===== src/rtl/uart_tx_fifo_if.sv =====
// Byte-producer side of the UART transmitter: write port,
// FIFO status and the serial pin.
interface uart_tx_fifo_if #(
    parameter int DATA_BITS  = 8,
    parameter int FIFO_DEPTH = 4
);
    localparam int LW = $clog2(FIFO_DEPTH + 1);

    logic [DATA_BITS-1:0] din;
    logic                 wr_en;
    logic                 full;
    logic [LW-1:0]        level;
    logic                 busy;
    logic                 txd;

    modport master (
        output din, wr_en,
        input  full, level, busy, txd
    );

    modport slave (
        input  din, wr_en,
        output full, level, busy, txd
    );
endinterface


===== src/rtl/uart_tx_fifo.sv =====
// UART transmitter with a small write FIFO: start, LSB-first
// data, optional parity and stop bits, back-to-back framing.
module uart_tx_fifo #(
    parameter int CLK_DIV    = 434,
    parameter int DATA_BITS  = 8,
    parameter int PARITY     = 0,
    parameter int STOP_BITS  = 1,
    parameter int FIFO_DEPTH = 4
) (
    input logic           clk,
    input logic           rst,
    uart_tx_fifo_if.slave bus
);
    localparam int CW = $clog2(CLK_DIV);
    localparam int PW = $clog2(FIFO_DEPTH);
    localparam int LW = $clog2(FIFO_DEPTH + 1);
    localparam int BW = $clog2(DATA_BITS);

    if (CLK_DIV < 2) begin : g_bad_div
        $error("CLK_DIV must be >= 2");
    end
    if (DATA_BITS < 5 || DATA_BITS > 8) begin : g_bad_data
        $error("DATA_BITS must be 5..8");
    end
    if (PARITY < 0 || PARITY > 2) begin : g_bad_par
        $error("PARITY must be 0, 1 or 2");
    end
    if (STOP_BITS < 1 || STOP_BITS > 2) begin : g_bad_stop
        $error("STOP_BITS must be 1 or 2");
    end
    if (FIFO_DEPTH < 2 || (FIFO_DEPTH & (FIFO_DEPTH - 1)) != 0) begin : g_bad_depth
        $error("FIFO_DEPTH must be a power of 2, >= 2");
    end

    typedef enum logic [2:0] {
        S_IDLE, S_START, S_DATA, S_PARITY, S_STOP
    } state_e;

    state_e               state_q, state_d;
    logic [CW-1:0]        cnt_q, cnt_d;
    logic [BW-1:0]        bit_q, bit_d;
    logic                 stop_q, stop_d;
    logic [DATA_BITS-1:0] shift_q, shift_d;
    logic                 par_q, par_d;
    logic                 txd_q, txd_d;
    logic [PW-1:0]        wptr_q, wptr_d;
    logic [PW-1:0]        rptr_q, rptr_d;
    logic [LW-1:0]        level_q, level_d;
    logic                 full_q, full_d;
    logic [DATA_BITS-1:0] mem [FIFO_DEPTH];

    logic                 tick, pop, push;
    logic [DATA_BITS-1:0] head;

    assign head = mem[rptr_q];
    assign tick = (cnt_q == CW'(CLK_DIV - 1));
    assign push = bus.wr_en && !full_q;

    always_comb begin
        state_d = state_q;
        cnt_d   = cnt_q;
        bit_d   = bit_q;
        stop_d  = stop_q;
        shift_d = shift_q;
        par_d   = par_q;
        txd_d   = txd_q;
        pop     = 1'b0;
        if (state_q != S_IDLE) begin
            cnt_d = tick ? '0 : cnt_q + CW'(1);
        end
        unique case (state_q)
            S_IDLE: begin
                cnt_d = '0;
                txd_d = 1'b1;
                pop   = (level_q != '0);
            end
            S_START: begin
                if (tick) begin
                    state_d = S_DATA;
                    bit_d   = '0;
                    txd_d   = shift_q[0];
                end
            end
            S_DATA: begin
                if (tick) begin
                    shift_d = shift_q >> 1;
                    if (bit_q == BW'(DATA_BITS - 1)) begin
                        if (PARITY != 0) begin
                            state_d = S_PARITY;
                            txd_d   = par_q;
                        end else begin
                            state_d = S_STOP;
                            txd_d   = 1'b1;
                            stop_d  = 1'b0;
                        end
                    end else begin
                        bit_d = bit_q + BW'(1);
                        txd_d = shift_q[1];
                    end
                end
            end
            S_PARITY: begin
                if (tick) begin
                    state_d = S_STOP;
                    txd_d   = 1'b1;
                    stop_d  = 1'b0;
                end
            end
            S_STOP: begin
                if (tick) begin
                    if (stop_q == 1'(STOP_BITS - 1)) begin
                        if (level_q != '0) begin
                            pop = 1'b1;
                        end else begin
                            state_d = S_IDLE;
                            txd_d   = 1'b1;
                        end
                    end else begin
                        stop_d = 1'b1;
                    end
                end
            end
            default: begin
                state_d = S_IDLE;
                txd_d   = 1'b1;
            end
        endcase
        // Parity is fixed from the word as popped, not the live FIFO.
        if (pop) begin
            state_d = S_START;
            cnt_d   = '0;
            shift_d = head;
            par_d   = (^head) ^ (PARITY == 1);
            txd_d   = 1'b0;
        end
    end

    always_comb begin
        wptr_d  = push ? wptr_q + PW'(1) : wptr_q;
        rptr_d  = pop ? rptr_q + PW'(1) : rptr_q;
        level_d = level_q + LW'(push) - LW'(pop);
        full_d  = (level_d == LW'(FIFO_DEPTH));
    end

    always_ff @(posedge clk or posedge rst) begin
        if (rst) begin
            state_q <= S_IDLE;
            cnt_q   <= '0;
            bit_q   <= '0;
            stop_q  <= 1'b0;
            shift_q <= '0;
            par_q   <= 1'b0;
            txd_q   <= 1'b1;
            wptr_q  <= '0;
            rptr_q  <= '0;
            level_q <= '0;
            full_q  <= 1'b0;
        end else begin
            state_q <= state_d;
            cnt_q   <= cnt_d;
            bit_q   <= bit_d;
            stop_q  <= stop_d;
            shift_q <= shift_d;
            par_q   <= par_d;
            txd_q   <= txd_d;
            wptr_q  <= wptr_d;
            rptr_q  <= rptr_d;
            level_q <= level_d;
            full_q  <= full_d;
        end
    end

    always_ff @(posedge clk) begin
        if (push) begin
            mem[wptr_q] <= bus.din;
        end
    end

    assign bus.full  = full_q;
    assign bus.level = level_q;
    assign bus.busy  = (state_q != S_IDLE) || (level_q != '0);
    assign bus.txd   = txd_q;
endmodule

===== src/flat_wrapper.sv =====
// flat-port wrapper written by rule: the top's interface ports become plain ports
module uart_tx_fifo_flat 
#(
    parameter int CLK_DIV    = 434,
    parameter int DATA_BITS  = 8,
    parameter int PARITY     = 0,
    parameter int STOP_BITS  = 1,
    parameter int FIFO_DEPTH = 4
)
  (clk, rst, bus_din, bus_wr_en, bus_full, bus_level, bus_busy, bus_txd);
  uart_tx_fifo_if #(.DATA_BITS(DATA_BITS), .FIFO_DEPTH(FIFO_DEPTH)) bus_i ();
  input logic clk;
  input logic rst;
  input wire logic [$bits(bus_i.din)-1:0] bus_din;
  input wire logic [$bits(bus_i.wr_en)-1:0] bus_wr_en;
  output wire logic [$bits(bus_i.full)-1:0] bus_full;
  output wire logic [$bits(bus_i.level)-1:0] bus_level;
  output wire logic [$bits(bus_i.busy)-1:0] bus_busy;
  output wire logic [$bits(bus_i.txd)-1:0] bus_txd;
  assign bus_i.din = bus_din;
  assign bus_i.wr_en = bus_wr_en;
  assign bus_full = bus_i.full;
  assign bus_level = bus_i.level;
  assign bus_busy = bus_i.busy;
  assign bus_txd = bus_i.txd;
  uart_tx_fifo #(.CLK_DIV(CLK_DIV), .DATA_BITS(DATA_BITS), .PARITY(PARITY), .STOP_BITS(STOP_BITS), .FIFO_DEPTH(FIFO_DEPTH)) u_core (.clk(clk), .rst(rst), .bus(bus_i));
endmodule

===== config.mk =====
export PLATFORM = ihp-sg13g2
export DESIGN_NAME = uart_tx_fifo_flat
export DESIGN_NICKNAME = d
export VERILOG_FILES = /design/src/rtl/uart_tx_fifo_if.sv /design/src/rtl/uart_tx_fifo.sv /design/src/flat_wrapper.sv
export SDC_FILE = /design/constraint.sdc
export NUM_CORES = 1
export LEC_CHECK = 0
export BUFFER_PORTS_ARGS = -buffer_cell sg13g2_buf_2
export CAP_MARGIN = 20
export CORE_ASPECT_RATIO = 0.8
export CORE_MARGIN = 35
export CORE_UTILIZATION = 50
export CTS_CLUSTER_SIZE = 8
export DETAILED_ROUTE_END_ITERATION = 10
export GPL_ROUTABILITY_DRIVEN = 0
export MAX_ROUTING_LAYER = Metal4
export PLACE_DENSITY_LB_ADDON = 0.3
export SLEW_MARGIN = 20
export SYNTH_ARGS = -nofsm -noshare
export SYNTH_HDL_FRONTEND = slang
export SYNTH_SLANG_ARGS = --single-unit

===== constraint.sdc =====
create_clock -name clk -period 2.15 [get_ports clk]
set_input_delay 0.43 -clock clk [delete_from_list [all_inputs] [get_ports clk]]
set_output_delay 0.43 -clock clk [all_outputs]
set_load 0.01 [all_outputs]

# == Word-level counts from Yosys, hierarchy flattened ==
# Memory sizes are Yosys's and may differ from the RTL's.
# Index checks and enable logic that the tools add are counted.
# totals
reg_bits,33
ram_bits,32
output_inout_bits,6
elab_cells,95
mem_count,1
# memory_table
memory,words,word_bits,read_ports,rd_ports_with_merged_regs,write_ports,line_no,rtl
u_core.mem,4,8,1,0,1,uart_tx_fifo.sv:50,logic [DATA_BITS-1:0] mem [FIFO_DEPTH];
# classes
n_addsub,6
n_eq_ne,21
n_mux,41
n_reduce_logical,16
# ops
operator,count
9-bit 2-to-1 mux,4
3-bit 2-to-1 mux,11
8-bit 2-to-1 mux,3
1-bit 2-to-1 mux,18
3-bit by 1-bit != test with 1-bit output (second input constant),5
3-bit one-hot mux with 5 select lines,1
2-bit by 1-bit != test with 1-bit output (second input constant),6
3-bit nonzero test,4
9-bit by 1-bit adder with 9-bit output (second input constant),1
3-bit == test (second input constant),3
9-bit == test (second input constant),1
8-bit AND reduction,1
3-bit by 2-bit == test with 1-bit output (second input constant),2
3-bit one-hot mux with 2 select lines,1
6-bit AND reduction,1
2-bit nonzero test,3
5-bit AND reduction,1
2-bit by 1-bit adder with 2-bit output (second input constant),2
1-bit one-hot mux with 4 select lines,1
4-bit AND reduction,1
3-bit by 1-bit adder with 3-bit output,1
3-bit by 1-bit adder with 3-bit output (second input constant),1
3-bit by 1-bit == test with 1-bit output (second input constant),1
3-bit zero test,1
10 further kinds,10

# == Logic depth before layout (Yosys ltp) ==
# depth
word_depth,7
mapped_depth,7
ltp_nobuf,6

# == Least setup slack after synthesis ==
# No wires, ideal clock.
# synth_timing
kind,input-to-reg
from,input bus_wr_en
to,memory u_core.mem[3][0]
t_arrival_ns,1.088
required_time_ns,2.028
setup_slack_ns,0.940
path_stages,4
path_buffers,0
path_cell_list,nor2b_2 > nand2_1 > nor2_2 > mux2_1
# synth_between
elab_chain_len,3
# synth_lines
item,line_no,rtl
from (decl),flat_wrapper.sv:15,input wire logic [$bits(bus_i.wr_en)-1:0] bus_wr_en;
1-bit logical AND,uart_tx_fifo.sv:57,assign push = bus.wr_en && !full_q;
1-bit 2-to-1 mux,uart_tx_fifo.sv:174,if (push) begin
1-bit 2-to-1 mux (not written as such),uart_tx_fifo.sv:175,mem[wptr_q] <= bus.din;
to (decl),uart_tx_fifo.sv:50,
# Every way passes these cells.

# == Worst setup path after layout ==
# layout_timing
from,register u_core.state_q[0]
to,output bus_busy
# layout_between
elab_chain_len,2
# layout_lines
item,line_no,rtl
from (decl),uart_tx_fifo.sv:39,"state_e state_q, state_d;"
from (signal assigned),uart_tx_fifo.sv:159,state_q <= state_d;
3-bit nonzero test,uart_tx_fifo.sv:181,assign bus.busy = (state_q != S_IDLE) || (level_q != '0);
1-bit logical OR,uart_tx_fifo.sv:181,
to (decl),flat_wrapper.sv:18,output wire logic [$bits(bus_i.busy)-1:0] bus_busy;
# Every way passes these cells.

==> impl_results.md <==
* Status: complete, but fails checks
* Failing checks: fanout limit
* Clk network pwr share at 23.8%
* # rows at 23
* Number of vias per cell at approximately 5.8
* Hold Path Class: flip-flop to flip-flop
* Top-area cell type share of the netlist area at about 58%
* Most frequent cells in the layout: 64 x dfrbpq_1, 44 x mux2_1, 32 x tiehi
* Post-route setup slack at 0.726 ns
* RSZ-0062 raised after global routing: no
* Max VDD drop at 0.00468 V
* CP endpoint kind: primary output
* Switching power at 0.000648 W
* I/O pin total at 17
* Final Hold Viols at 0
* CP Max Fanout at 8
* Library cells used by synthesis at 32
* Placed cell count at 292
* Synthesis Warnings at 1
* CTS tree: built
* Max-fanout violation count at 1
* Max Cap Viol at 0
* Commonest non-fill, non-tap cell in the layout: dfrbpq_1
* Crit-path cells: nor3_1, buf_1, nand2_1, buf_2
* Tapcell Cnt at 0
* Vias in the first global route at 2,051
* Max Clk Rate at 0.702 GHz
* # fillers at 491
* Initial DRC count at 92
* Clk root buf: buf_4
* Routed vias at 1,796
* Worst Tran Pin Value at between 0.4 and 0.5 ns
* Total track usage at between 4 and 5%
* Startpoint Class: flip-flop
* Register area at 3140 um2
* Die Wd at about 190 um
* Hold Worst Slack at approximately 0.29 ns
* Initial Utilization at 53.7%
* Sequential area share after synthesis at 57.8%
* Pleak at ~280 nW
* Die span in y at 163 um
* Worst-path clk slew at 0.03 ns
* TritonCTS buffer count at 17
* Clk buf depth at 2
* Largest net degree at the start of global routing at 17
* Setup bufs post-CTS at 0
* Number of diodes at 0
* Dominant cell type by area after synthesis: dfrbpq_1
* Final ANT Viol Nets at 0
* Core Region at 10,100 um2
* #FFs+latches synth at 64
* Synthesized area at 5430 um2
* Layout area overhead at 14.5%
* Grt ovf at 0
* Slew Viols, Final at 0
* Post-CTS resize count at 0
* Critical path class: flip-flop to primary output
* Number of remaining DRC errors at 0
* Layout Cells excl Fill at 309
* Top area cells in the synthesized netlist: dfrbpq_1 58%, mux2_1 15%, mux4_1 5.6%
* Cells after synthesis at 240
* Delay of the slowest critical-path stage at 0.21 ns
* Sw Share at 17.7%
* First-pass GRT wire length at about 12,000 um
* Pwr Total at 0.00365 W
* Minimum clock period at 1.42 ns
* Mean routed wirelength per cell at 23.9 um
* Die area at about 30,000 um2
* Setup Slack @ Placement at around 0.7 ns
* CTS Hold Bufs at 0
* DR pass1 iterations at 5
* Port Buffers at 16
* Setup TNS at 0 ns
* Initial antenna violation count at 0
* Sequential power share at 61.5%
* Relative max-transition margin at 81.5%
* Share of layout cells above drive strength 1 at 13.3%
* Worst EP required at around 1.7 ns
* Logic pwr share at between 10 and 15%
* Post-Syn Area per Cell at 22.6 um2
* Final Cycle Share at 66.2%
* DP Wirelength at 5490 um
* CTS sink cnt at 64
* Multi-input gate area at 2180 um2
* Internal at 0.00301 W
* # setup viols final at 0
* Crit path DAT at 0.99 ns
* Worst-Skew Late Latency at 0.33 ns
* Layout Skew at 0.00495 ns
* Crit-path slowest cell: dfrbpq_1
* Routed WL at ~7400 um
* Pwr dens at ~600 nW/um2
* Fin nets at 322
* H-Tree Depth at 4
## flip-flops by register name (all words and copies together), names as in the netlist
| register | count |
|---|---|
| u_core.mem | 32 |
| u_core.cnt_q | 9 |
| u_core.shift_q | 8 |
| u_core.bit_q | 3 |
| u_core.bus.level | 3 |
| u_core.state_q | 3 |
| u_core.rptr_q | 2 |
| u_core.wptr_q | 2 |
| u_core.bus.full | 1 |
| u_core.bus.txd | 1 |
## cells by family after synthesis
kind of cell | after synthesis | synth area share [%]
AND/OR/NAND/NOR | 71 | 11.7
AO/OA/AOI/OAI | 21 | 3.84
multiplexers | 52 | 20.3
buffers and inverters | 15 | 1.94
flip-flops | 64 | 57.8
XOR/XNOR | 16 | 4.28
other | 1 | 0.134
## per-stage QoR
step / area, um2 / util (%)
after floorplan: 5650 / -
after global placement: 5820 / 57.6
after detailed placement: 5820 / 57.6
after CTS: 6210 / 61.5
after global routing: 6210 / 61.5
final: 6210 / 61.5
## cell type report
type	instances	area share, %
multi-input cells	160	35.0
tie cells	32	3.74
clock buffers	17	6.31
flip-flops and latches	64	50.5
repair buffers	27	3.65
inverters	9	0.789
## synthesized netlist by cell type
library cell   n
nand2b_1       8
inv_1          9
a21oi_2        1
buf_4          1
buf_2          3
or4_1          1
a21oi_1        4
nand3_1        8
nor2_1        16
nand3b_1       2
nand2_1       15
nor2b_1        2
nor2_2         2
or2_1          4
nor4_1         1
nor2b_2        1
buf_1          2
o21ai_1       11
mux4_1         8
and4_1         1
xor2_1         4
and2_1         1
a22oi_1        3
or2_2          1
nand4_1        1
dfrbpq_1      64
a21o_1         2
nor3_2         2
nor3_1         5
xnor2_1       12
mux2_1        44
tiehi          1
## routing by layer
metal | up-vias | wire [um] | track usage (%)
Metal5 | - | 0 | -
Metal4 | 0 | 37 | 0
Metal3 | 10 | 3350 | 6.13
Metal2 | 781 | 3990 | 8.01
Metal1 | 1005 | - | -
## worst max-delay path, delay by kind of cell, from the launching register on
kind	cells	cell delay [ns]
AND/OR/NAND/NOR	2	0.19
buffers and inverters	2	0.26
flip-flops	1	0.21
## power by group through the flow
| stage | combinational (W) | sequential, W | clock (W) |
|---|---|---|---|
| 2_1_floorplan | 0.000428 | 0.00222 | 0 |
| 3_3_place_gp | 0.000529 | 0.00226 | 0 |
| 3_5_place_dp | 0.000541 | 0.00227 | 0 |
| 4_1_cts | 0.000544 | 0.00225 | 0.000886 |
| 5_1_grt | 0.000590 | 0.00228 | 0.000931 |
| 6_report | 0.000536 | 0.00225 | 0.000870 |
## final timing paths
| kind | from | endpoint | slack [ns] | depth (start not counted) |
|---|---|---|---|---|
| worst min register to register | u_core.shift_q[4] | u_core.shift_q[4] | 0.29 | 2 |
| worst min-delay path | u_core.shift_q[4] | u_core.shift_q[4] | 0.29 | 2 |
| min in group asynchronous | rst | u_core.bus.level[1] | 0.46 | 2 |
| max in group asynchronous | rst | u_core.rptr_q[0] | 1.22 | 4 |
| worst max register to register | u_core.cnt_q[1] | u_core.bus.full | 0.77 | 7 |
| worst max-delay path | u_core.state_q[0] | bus_busy | 0.73 | 4 |
Note: power is estimated with default switching activity, not from simulation.
